`config.mk`:
```
export PLATFORM = asap7
export DESIGN_NAME = serial_eq_arbiter
export DESIGN_NICKNAME = d
export VERILOG_FILES = /design/src/rtl/serial_eq_arbiter_pkg.sv /design/src/rtl/serial_eq_arbiter_eq_slice_cmp.sv /design/src/rtl/serial_eq_arbiter.sv
export SDC_FILE = /design/constraint.sdc
export NUM_CORES = 1
export LEC_CHECK = 0
export BUFFER_PORTS_ARGS = -buffer_cell BUFx2_ASAP7_75t_R
export CAP_MARGIN = 30
export CORE_UTILIZATION = 50
export CORNER = TC
export CTS_CLUSTER_SIZE = 14
export DETAILED_ROUTE_END_ITERATION = 8
export PLACE_DENSITY = 0.8
export REMOVE_ABC_BUFFERS = 1
export SETUP_SLACK_MARGIN = 30.0
export SLEW_MARGIN = 10
export SYNTH_ARGS = -nofsm -noshare
export SYNTH_HDL_FRONTEND = slang
export SYNTH_SLANG_ARGS = --single-unit
```
`constraint.sdc`:
```
# times in ps, capacitances in fF
create_clock -name clk -period 361 [get_ports clk]
set_input_delay 36.1 -clock clk [delete_from_list [all_inputs] [get_ports clk]]
set_output_delay 36.1 -clock clk [all_outputs]
set_load 1 [all_outputs]
```
`src/rtl/serial_eq_arbiter_pkg.sv`:
```
// Shared types and sizing helpers for the serial equality arbiter.
package serial_eq_pkg;

  typedef enum logic [1:0] {
    IDLE = 2'd0,
    RUN  = 2'd1,
    DONE = 2'd2
  } state_t;

  function automatic int calc_nsteps(input int width, input int bits_per_cycle);
    return width / bits_per_cycle;
  endfunction

  // Step counter never narrower than one bit, even for a single-step compare.
  function automatic int calc_cntw(input int nsteps);
    return (nsteps <= 1) ? 1 : $clog2(nsteps);
  endfunction

endpackage

```
`src/rtl/serial_eq_arbiter_eq_slice_cmp.sv`:
```
// Narrow equality slice: per-bit XNOR AND-reduced to a single match bit.
module eq_slice_cmp #(
  parameter int W = 2
) (
  input  logic [W-1:0] i_a,
  input  logic [W-1:0] i_b,
  output logic         o_eq
);

  assign o_eq = &(i_a ~^ i_b);

endmodule

```
`src/rtl/serial_eq_arbiter.sv`:
```
// Two-requester round-robin front end over one shared serial equality slice.
// Optional EARLY_EXIT_EN: finish as soon as any slice mismatches.
module serial_eq_arbiter
  import serial_eq_pkg::*;
#(
  parameter int WIDTH          = 8,
  parameter int BITS_PER_CYCLE = 2
) (
  input  logic             clk,
  input  logic             rst,
  input  logic             req0_valid,
  output logic             req0_ready,
  input  logic [WIDTH-1:0] req0_a,
  input  logic [WIDTH-1:0] req0_b,
  input  logic             req1_valid,
  output logic             req1_ready,
  input  logic [WIDTH-1:0] req1_a,
  input  logic [WIDTH-1:0] req1_b,
  output logic             rsp_valid,
  input  logic             rsp_ready,
  output logic             rsp_id,
  output logic             rsp_eq,
  output logic             busy
);

  localparam int NSTEPS = calc_nsteps(WIDTH, BITS_PER_CYCLE);
  localparam int CNTW   = calc_cntw(NSTEPS);

  if (WIDTH % BITS_PER_CYCLE != 0) begin : g_bad_width
    $error("WIDTH must be a multiple of BITS_PER_CYCLE");
  end

  state_t            r_state, w_state_nxt;
  logic [WIDTH-1:0]  r_a, r_b;
  logic [CNTW-1:0]   r_cnt;
  logic              r_id, r_eq, r_last_grant;
  logic              w_gnt, w_accept, w_slice_eq, w_last_step;

  // Tie goes to whoever did not win last; a lone requester always wins.
  always_comb begin
    w_gnt = 1'b0;
    if (req0_valid && req1_valid) w_gnt = ~r_last_grant;
    else if (req1_valid)          w_gnt = 1'b1;
  end

  assign req0_ready  = (r_state == IDLE) && req0_valid && !w_gnt;
  assign req1_ready  = (r_state == IDLE) && req1_valid &&  w_gnt;
  assign w_accept    = req0_ready || req1_ready;
  assign w_last_step = (r_cnt == CNTW'(NSTEPS - 1));

  eq_slice_cmp #(.W(BITS_PER_CYCLE)) u_slice (
    .i_a  (r_a[BITS_PER_CYCLE-1:0]),
    .i_b  (r_b[BITS_PER_CYCLE-1:0]),
    .o_eq (w_slice_eq)
  );

  always_comb begin
    w_state_nxt = r_state;
    case (r_state)
      IDLE: if (w_accept) w_state_nxt = RUN;
      RUN: begin
        if (w_last_step) w_state_nxt = DONE;
`ifdef EARLY_EXIT_EN
        if (!w_slice_eq) w_state_nxt = DONE;
`endif
      end
      DONE: if (rsp_ready) w_state_nxt = IDLE;
      default: w_state_nxt = IDLE;
    endcase
  end

  always_ff @(posedge clk) begin
    if (rst) begin
      r_state      <= IDLE;
      r_a          <= '0;
      r_b          <= '0;
      r_cnt        <= '0;
      r_id         <= 1'b0;
      r_eq         <= 1'b0;
      r_last_grant <= 1'b1;
    end else begin
      r_state <= w_state_nxt;
      case (r_state)
        IDLE: if (w_accept) begin
          r_a   <= w_gnt ? req1_a : req0_a;
          r_b   <= w_gnt ? req1_b : req0_b;
          r_id  <= w_gnt;
          r_eq  <= 1'b1;
          r_cnt <= '0;
        end
        RUN: begin
          r_eq  <= r_eq & w_slice_eq;
          r_a   <= r_a >> BITS_PER_CYCLE;
          r_b   <= r_b >> BITS_PER_CYCLE;
          r_cnt <= r_cnt + CNTW'(1);
        end
        DONE: if (rsp_ready) r_last_grant <= r_id;
        default: ;
      endcase
    end
  end

  assign rsp_valid = (r_state == DONE);
  assign rsp_id    = r_id;
  assign rsp_eq    = r_eq;
  assign busy      = (r_state != IDLE);

endmodule
```
==> results of run 1 <==
==> final timing paths <==
kind                                               to  slack (ps)  cells after the start
worst max-delay path                       req0_ready          53                      4
worst min-delay path            r_cnt[0]$_SDFFE_PP0P_           9                      3
worst min register to register    r_a[3]$_SDFFE_PP0P_          62                      2
worst max register to register    r_a[0]$_SDFFE_PP0P_          87                      3
==> cell usage in the layout (no fill, tap or decap) <==
cell type,n
NAND2x1,2
NOR2x1,2
OA21x2,18
OA211x2,17
AO32x1,17
INVx2,1
OR2x2,1
BUFx3,1
INVx1,26
AND3x1,2
BUFx10,1
BUFx2,46
OR3x1,2
AOI21x1,1
AND2x2,4
XOR2x2,2
AO21x1,6
OAI21x1,2
INVx3,1
AND4x1,3
DFFHQNx1,23
AO221x1,13
==> cell type report <==
type,instances,area [sq um]
Fill cell,215,13.6
Multi-Input combinational cell,92,10.3
Sequential cell,23,6.71
Timing Repair Buffer,44,3.22
Tap cell,44,1.28
Inverter,28,1.27
Clock buffer,4,0.423
==> sequential cells by signal (all words and copies together) (netlist names) <==
signal	cells
rsp_id	1
r_state	2
rsp_eq	1
r_a	8
r_cnt	2
r_last_grant	1
r_b	8
==> kinds of logic (layout without fill, tap and decap cells) <==
| family | count (synthesis) | in the layout |
|---|---|---|
| AOI/OAI and AO/OA | 74 | 74 |
| buffers and inverters | 42 | 76 |
| DFF | 23 | 23 |
| and+or+nand+nor | 16 | 16 |
| xor gates and xnor gates | 2 | 2 |
==> routing by layer <==
| metal | vias up | global-route usage, % |
|---|---|---|
| M7 | - | 0 |
| M6 | 0 | 0 |
| M5 | 2 | 3.03 |
| M4 | 24 | 2.95 |
| M3 | 114 | 14.9 |
| M2 | 859 | 15.8 |
| M1 | 657 | - |
==> power by group <==
group          internal, uW  leakage [uW]  switching [uW]
clock network          20.2      0.000512            23.2
registers              83.3       0.00517            3.63
logic                  25.1        0.0130            18.8
total                   129        0.0187            45.6
==> timing repair <==
| action | 4_1_cts | 5_1_grt |
|---|---|---|
| hold buffers | 1 | 0 |
| endpoints found under the hold margin | 1 | 0 |
| setup buffers | 0 | 0 |
==> stage by stage <==
step | setup WS (ps) | util (%)
final | 53.4 | 63.0
after global routing | 45.0 | 63.0
after CTS | 54.1 | 63.0
after detailed placement | 96.6 | 61.7
after global placement | 100 | 61.7
after floorplan | 125 | -
==> worst max-delay path, cell delays in order (launching register included) <==
cell	delay [ps]
DFFHQNx1	56
BUFx3	34
OAI21x1	68
AND4x1	41
BUFx2	20
==> out/results.tsv, run 1 <==
metric	value	unit
DR vias/cell	7.05	
ys flop type	DFFHQNx1	
Initial Util	53.0	%
Min-Delay Path Class	in -> reg	
CTS max path bufs	2	
Synth area leader	DFFHQNx1	
Power Total	174	uW
post-synthesis sequential area ratio	34.3	%
CTS clk-pin slew, worst paths	41	ps
Setup crit start kind	register	
DR iter-0 viols	66	
Min-Delay Startpoint	rst	
placed cells	230	
core area	36.9	sq um
Worst R2R Start	r_state[1]$_SDFFE_PP0P_	
IO Port Bufs	42	
largest cells by area after synthesis	DFFHQNx1 34%, AO32x1 10%, OA211x2 10%	
post-synthesis xor/xnor area fraction	1.64	%
Ant. Diodes	0	
Max IR drop VDD	2.22	mV
top-count cell post-synth	INVx1	
power density of the placed cells	7500	nW/um^2
Syn-to-layout area delta	19.0	%
Die ar.	68.1	sq um
final setup fails	0	
Yosys cell types	23	
clock sinks	23	
most frequent cells after synthesis	26 x INVx1, 23 x DFFHQNx1, 18 x OA21x2	
Slew Limit Headroom	51.9	%
Yosys top cell area share	34.3	%
root cell of the clock tree	BUFx2	
DR WL M4	49	um
RD Place Congestion	0.512	
first-pass GRT wire length	665	um
Critical Path RT	325	ps
post-synthesis simple-gate area fraction	7.39	%
outcome	finished, final reports clean	
Ports	43	
M3 wire length	187	um
final wirelength	405	um
Overall Global Routing Usage	7.50	%
M2 WL	147	um
Fin Hold WS	8.88	ps
total CTS buffers	3	
Tmin final	308	ps
final setup TNS	0	ps
Detailed Place HPWL	285	um
Synth Area per Inst	0.124	sq um
first drt pass iteration count	4	
part of the cycle the worst path needs	85.2	%
row count	22	
Yosys reg bits	23	
max-slew violation count	0	
Placement Cell Area	22.7	sq um
largest net degree at the start of global routing	24	
Post-CTS Resized	0	
synthesized area	19.5	sq um
vias in the first global route	1560	
compound-gate portion of the synthesized area	43.9	%
global route overflow	0	
final net count	229	
yosys warns	1	
Non-Filler Instances	235	
CTS tree	done	
largest family of logic cells by synthesized area	compound AO/OA/AOI/OAI gates	
count of antenna-violating nets left after detailed routing	0	
Max Fclk	3250	MHz
unrepaired setup endpoints after global routing	false	
residual DRC count	0	
post-synthesis cell count	157	
CP Launch Point	r_last_grant$_SDFFE_PP1P_	
Final Hold Fails	0	
LEAKAGE	0.0187	uW
htree depth	1	
FFs w/ async S/R, synth	0	%
Crit Path Max Fanout	18	
CP arrival	271	ps
endpoint class of the critical path	output pin	
worst slew pin tran	154	ps
Clock Skew	5.03	ps
Max-cap violations	0	
DIE HEIGHT	8.25	um
Worst-Skew Late Latency	50	ps
total number of vias	1656	
Adder-Cell Fraction of Synth Area	0	%
fin area	23.2	sq um
CP Class	reg -> out	
Die W	8.25	um
share of layout cells above drive strength 1	48.2	%
Avg WL per Cell	1.72	um
(Power assumes the default switching activity.)
==> run 2, diff against run 1 <==
--- a/config.mk
+++ b/config.mk
@@ -7,11 +7,11 @@
 export LEC_CHECK = 0
 export BUFFER_PORTS_ARGS = -buffer_cell BUFx2_ASAP7_75t_R
 export CAP_MARGIN = 30
-export CORE_UTILIZATION = 50
+export CORE_UTILIZATION = 35
 export CORNER = TC
 export CTS_CLUSTER_SIZE = 14
 export DETAILED_ROUTE_END_ITERATION = 8
-export PLACE_DENSITY = 0.8
+export PLACE_DENSITY = 0.6
 export REMOVE_ABC_BUFFERS = 1
 export SETUP_SLACK_MARGIN = 30.0
 export SLEW_MARGIN = 10
==> out/results.tsv, run 2 (synthesis results as in run 1) <==
metric	value	unit	change
endpoint class of the critical path	output pin		
Switch Pwr	46.3	uW	+1.4%
IO Port Bufs	42		unchanged
M2 WL	160	um	+8.8%
CP max stage cell	OAI21x1		
DIE HEIGHT	9.47	um	+15%
final worst slack	52.2	ps	-1.23 ps
count of antenna-violating nets left after detailed routing	0		unchanged
RD Place Congestion	0.521		+1.8%
Flop pwr share	49.7	%	-0.2 points
Setup crit start kind	register		
commonest non-fill, non-tap cell in the layout	BUFx2		
Post-CTS Resized	0		unchanged
share of layout cells above drive strength 1	48.4	%	+0.27 points
Slew Limit Headroom	54.1	%	+2.2 points
Worst Reg2Reg Path Length in Cells	4		+1
Clock Skew	4.04	ps	-0.995 ps
root cell of the clock tree	BUFx2		
LEAKAGE	0.0189	uW	+1.1%
vias in the first global route	1542		-1.2%
hold path cells	3		unchanged
outcome	finished, final reports clean		
CTS tree	done		
max-slew violation count	0		unchanged
Critical Path Max Stage Delay	66	ps	-2 ps
DR vias/cell	6.80		-3.5%
part of the cycle the worst path needs	85.5	%	+0.34 points
Die W	9.47	um	+15%
Critical Path RT	325	ps	about the same
clock network fraction of total power	25.2	%	+0.3 points
Worst-Skew Late Latency	50	ps	about the same
Overall Global Routing Usage	5.99	%	-1.5 points
Initial Util	36.2	%	-17 points
largest net degree at the start of global routing	24		unchanged
Ant. Diodes	0		unchanged
total number of vias	1672		+0.97%
core area	53.9	sq um	+46%
unrepaired setup endpoints after global routing	false		
CTS max path bufs	2		unchanged
Avg WL per Cell	1.75	um	+1.7%
power density of the placed cells	7410	nW/um^2	-1.2%
final core occ	43.8	%	-19 points
CP Depth	4		unchanged
Tmin final	309	ps	+1.23 ps
row count	27		+23%
internal power	129	uW	about the same
switching portion of total power	26.5	%	+0.27 points
Die ar.	89.7	sq um	+32%
final setup fails	0		unchanged
CP arrival	273	ps	about the same
Crit Path Max Fanout	18		unchanged
Placement Cell Area	23.1	sq um	+1.7%
Ports	43		unchanged
Largest regs	r_a x8, r_b x8		
crit path buf inv count	2		unchanged
power share of the combinational group	25.1	%	about the same
commonest non-fill, non-tap cells in the layout	46 x BUFx2, 26 x INVx1, 23 x DFFHQNx1		
total CTS buffers	3		unchanged
Max-cap violations	0		unchanged
Non-Filler Instances	246		+4.7%
Final Hold Fails	0		unchanged
Min-Delay Path Class	in -> reg		
final wirelength	431	um	+6.4%
M3 wire length	200	um	+7.0%
first-pass GRT wire length	674	um	+1.4%
DR iter-0 viols	70		+6.1%
first drt pass iteration count	4		unchanged
final setup TNS	0	ps	unchanged
postcts setup bufs	0		unchanged
Detailed Place HPWL	314	um	+10%
worst slew pin tran	147	ps	-7.07 ps
critical path cell sequence	BUFx3 > OAI21x1 > AND4x1 > BUFx2		
pre-CTS setup slack	110	ps	+13.1 ps
htree depth	1		unchanged
Syn-to-layout area delta	20.9	%	
fin area	23.6	sq um	+1.6%
global route overflow	0		unchanged
placed cells	241		+4.8%
DR WL M4	41	um	-16%
Max Fclk	3240	MHz	-0.40%
Crit path max-delay family	compound AO/OA/AOI/OAI gates		
final net count	230		+0.44%
CTS clk-pin slew, worst paths	41	ps	about the same
clock sinks	23		unchanged
residual DRC count	0		unchanged
CP Class	reg -> out		
Max IR drop VDD	1.50	mV	-32%
==> run 2: worst min-delay path, stage by stage <==
cell	delay [ps]
BUFx2	13
BUFx2	20
NOR2x1	12
==> run 2: worst paths after layout <==
| kind | startpoint | end | slack (ps) |
|---|---|---|---|
| worst max-delay path | r_last_grant$_SDFFE_PP1P_ | req0_ready | 52 |
| worst min-delay path | rst | r_cnt[0]$_SDFFE_PP0P_ | 12 |
| worst max register to register | r_state[0]$_SDFFE_PP0P_ | r_a[2]$_SDFFE_PP0P_ | 105 |
| worst min register to register | r_b[4]$_SDFFE_PP0P_ | r_b[4]$_SDFFE_PP0P_ | 62 |
==> run 2: area by class of cell <==
| type | count | area, sq um |
|---|---|---|
| Clock buffer | 4 | 0.423 |
| Tap cell | 54 | 1.57 |
| Multi-Input combinational cell | 92 | 10.3 |
| Inverter | 28 | 1.27 |
| Timing Repair Buffer | 45 | 3.31 |
| Fill cell | 300 | 30.3 |
| Sequential cell | 23 | 6.71 |
==> run 2: power groups by stage <==
stage	Sequential, uW	Clock [uW]	Combinational, uW
after floorplan	89.9	0	31.5
after global placement	90.2	0	43.6
after detailed placement	90.3	0	43.8
after CTS	87.0	44.1	44.1
after global routing	87.3	45.5	46.2
final	86.9	44.1	43.9
==> run 2: stage by stage <==
stage | hold slack (ps) | total power (uW)
after floorplan | 33.3 | 121
after global routing | 11.8 | 179
after global placement | 56.4 | 134
after detailed placement | 57.4 | 134
final | 11.7 | 175
after CTS | 11.1 | 175
==> run 2: timing repair <==
item,in CTS,in global routing
hold buffers,1,0
hold endpoints to repair,1,0
setup endpoints to repair,0,0
==> run 2: per-layer routing <==
layer  global-route usage, %  share of wire [%]  up-vias
M1                         -                  -      659
M2                      12.4                 37      875
M3                      11.7                 46      109
M4                      1.90                9.5       29
M5                      3.33                6.3        0
M6                         0                  0        0
M7                         0                  0        -
==> run 3, diff against run 2 <==
--- a/config.mk
+++ b/config.mk
@@ -11,6 +11,7 @@
 export CORNER = TC
 export CTS_CLUSTER_SIZE = 14
 export DETAILED_ROUTE_END_ITERATION = 8
+export MAX_ROUTING_LAYER = M5
 export PLACE_DENSITY = 0.6
 export REMOVE_ABC_BUFFERS = 1
 export SETUP_SLACK_MARGIN = 30.0
==> out/results.tsv, run 3 (synthesis results as in run 1) <==
metric	value	unit	change
outcome	finished, final reports clean		
Min-Delay Path Class	in -> reg		
Initial Util	36.2	%	unchanged
Final Hold Fails	0		unchanged
DR WL M4	30	um	-27%
commonest non-fill, non-tap cell in the layout	BUFx2		
Worst Reg2Reg Path Length in Cells	4		unchanged
max-slew violation count	0		unchanged
hold path cells	3		unchanged
final net count	230		unchanged
total number of vias	1667		-0.30%
M2 WL	172	um	+7.5%
residual DRC count	0		unchanged
M3 wire length	202	um	+1.0%
Syn-to-layout area delta	20.2	%	
CTS clk-pin slew, worst paths	41	ps	about the same
IO Port Bufs	42		unchanged
Layout fillers	290		-3.3%
clock sinks	23		unchanged
Die W	9.47	um	unchanged
LEAKAGE	0.0187	uW	-1.3%
CP Class	reg -> out		
largest net degree at the start of global routing	24		unchanged
worst slew pin tran	144	ps	-2.65 ps
Max-cap violations	0		unchanged
Ant. Diodes	0		unchanged
final setup TNS	0	ps	unchanged
Detailed Place HPWL	313	um	-0.48%
final setup fails	0		unchanged
DR vias/cell	6.78		-0.30%
Avg WL per Cell	1.76	um	+0.46%
Max Fclk	3220	MHz	-0.44%
Clock Skew	5.37	ps	+1.33 ps
endpoint class of the critical path	output pin		
CP arrival	274	ps	about the same
Slew Limit Headroom	54.9	%	+0.83 points
Tmin final	310	ps	+1.37 ps
global route overflow	0		unchanged
Fin Hold WS	11.0	ps	-0.775 ps
unrepaired setup endpoints after global routing	false		
R2R Setup Slk	101	ps	-4 ps
Die ar.	89.7	sq um	unchanged
htree depth	1		unchanged
RD Place Congestion	0.536		+2.7%
Worst R2R Start	r_state[0]$_SDFFE_PP0P_		
Max IR drop VDD	1.45	mV	-3.6%
CTS tree	done		
postcts setup bufs	0		unchanged
DR iter-0 viols	102		+46%
Ports	43		unchanged
Setup crit start kind	register		
CTS max path bufs	2		unchanged
vias in the first global route	1557		+0.97%
Worst-Skew Late Latency	50	ps	about the same
row count	27		unchanged
total CTS buffers	3		unchanged
hold path endpoint	r_cnt[0]$_SDFFE_PP0P_		
Overall Global Routing Usage	7.83	%	+1.8 points
commonest non-fill, non-tap cells in the layout	47 x BUFx2, 26 x INVx1, 23 x DFFHQNx1		
DIE HEIGHT	9.47	um	unchanged
root cell of the clock tree	BUFx2		
share of layout cells above drive strength 1	48.4	%	unchanged
FF-to-FF End	r_b[2]$_SDFFE_PP0P_		
first drt pass iteration count	5		+1
core area	53.9	sq um	unchanged
power density of the placed cells	7050	nW/um^2	-4.9%
Min-Delay Startpoint	rst		
Crit Path Max Fanout	18		unchanged
final core occ	43.6	%	-0.24 points
Critical Path RT	325	ps	about the same
Largest regs	r_a x8, r_b x8		
part of the cycle the worst path needs	85.9	%	+0.38 points
final wirelength	433	um	+0.46%
first-pass GRT wire length	686	um	+1.8%
Power Total	165	uW	-5.4%
count of antenna-violating nets left after detailed routing	0		unchanged
run 3: cell types whose count changed in the layout (fill, tap and decap cells not counted):
| cell | before | now |
|---|---|---|
| BUFx10 | 1 | 0 |
| BUFx2 | 46 | 47 |
run 3: layer usage:
| layer | track usage (%) | vias up | part of all wire (%) |
|---|---|---|---|
| M1 | - | 659 | - |
| M2 | 13.0 | 852 | 40 |
| M3 | 11.9 | 121 | 47 |
| M4 | 1.06 | 35 | 6.9 |
| M5 | 3.33 | 0 | 6.5 |
| M6 | - | 0 | 0 |
| M7 | - | - | 0 |
run 3: worst max-delay path by stage:
stage	to	start	cells past startpoint	slack [ps]
after floorplan	r_a[0]$_SDFFE_PP0P_	r_state[1]$_SDFFE_PP0P_	3	125
after global placement	r_a[5]$_SDFFE_PP0P_	r_state[0]$_SDFFE_PP0P_	4	114
after detailed placement	r_b[4]$_SDFFE_PP0P_	r_state[0]$_SDFFE_PP0P_	4	109
after CTS	req0_ready	r_last_grant$_SDFFE_PP1P_	4	52
after global routing	req0_ready	r_last_grant$_SDFFE_PP1P_	4	41
final	req0_ready	r_last_grant$_SDFFE_PP1P_	4	51
run 3: worst max-delay path, cell delays in order, from the launching register on:
cell	delay (ps)
DFFHQNx1	56
BUFx3	33
OAI21x1	67
AND4x1	41
BUFx2	20
run 3: final cells by class:
cell class	instances	area [sq um]	area share [%]
multi-input cells	92	10.3	44.0
flip-flops and latches	23	6.71	28.6
repair buffers	45	3.31	14.1
well taps	54	1.57	6.70
inverters	28	1.27	5.40
clock buffers	4	0.292	1.24
run 3: metrics by stage:
stage | instances | instance area [sq um] | setup WS (ps)
after global routing | 246 | 23.5 | 41.1
after detailed placement | 241 | 23.1 | 109
after floorplan | 143 | 18.3 | 125
after global placement | 241 | 23.1 | 114
after CTS | 246 | 23.5 | 52.4
final | 246 | 23.5 | 50.8
run 3: repair_timing:
| action | in CTS | in global routing |
|---|---|---|
| hold endpoints to repair | 1 | 0 |
| endpoints found under the setup margin | 0 | 0 |
| hold buffers | 1 | 0 |
| gates resized for setup | 0 | 0 |
run 3: where the power goes:
part | total (uW) | leakage, uW | switching (uW) | internal (uW)
Combinational | 43.9 | 0.0132 | 18.7 | 25.2
Sequential | 86.9 | 0.00517 | 3.60 | 83.3
Clock | 34.7 | 0.000273 | 23.3 | 11.4
Total | 165 | 0.0187 | 45.7 | 120
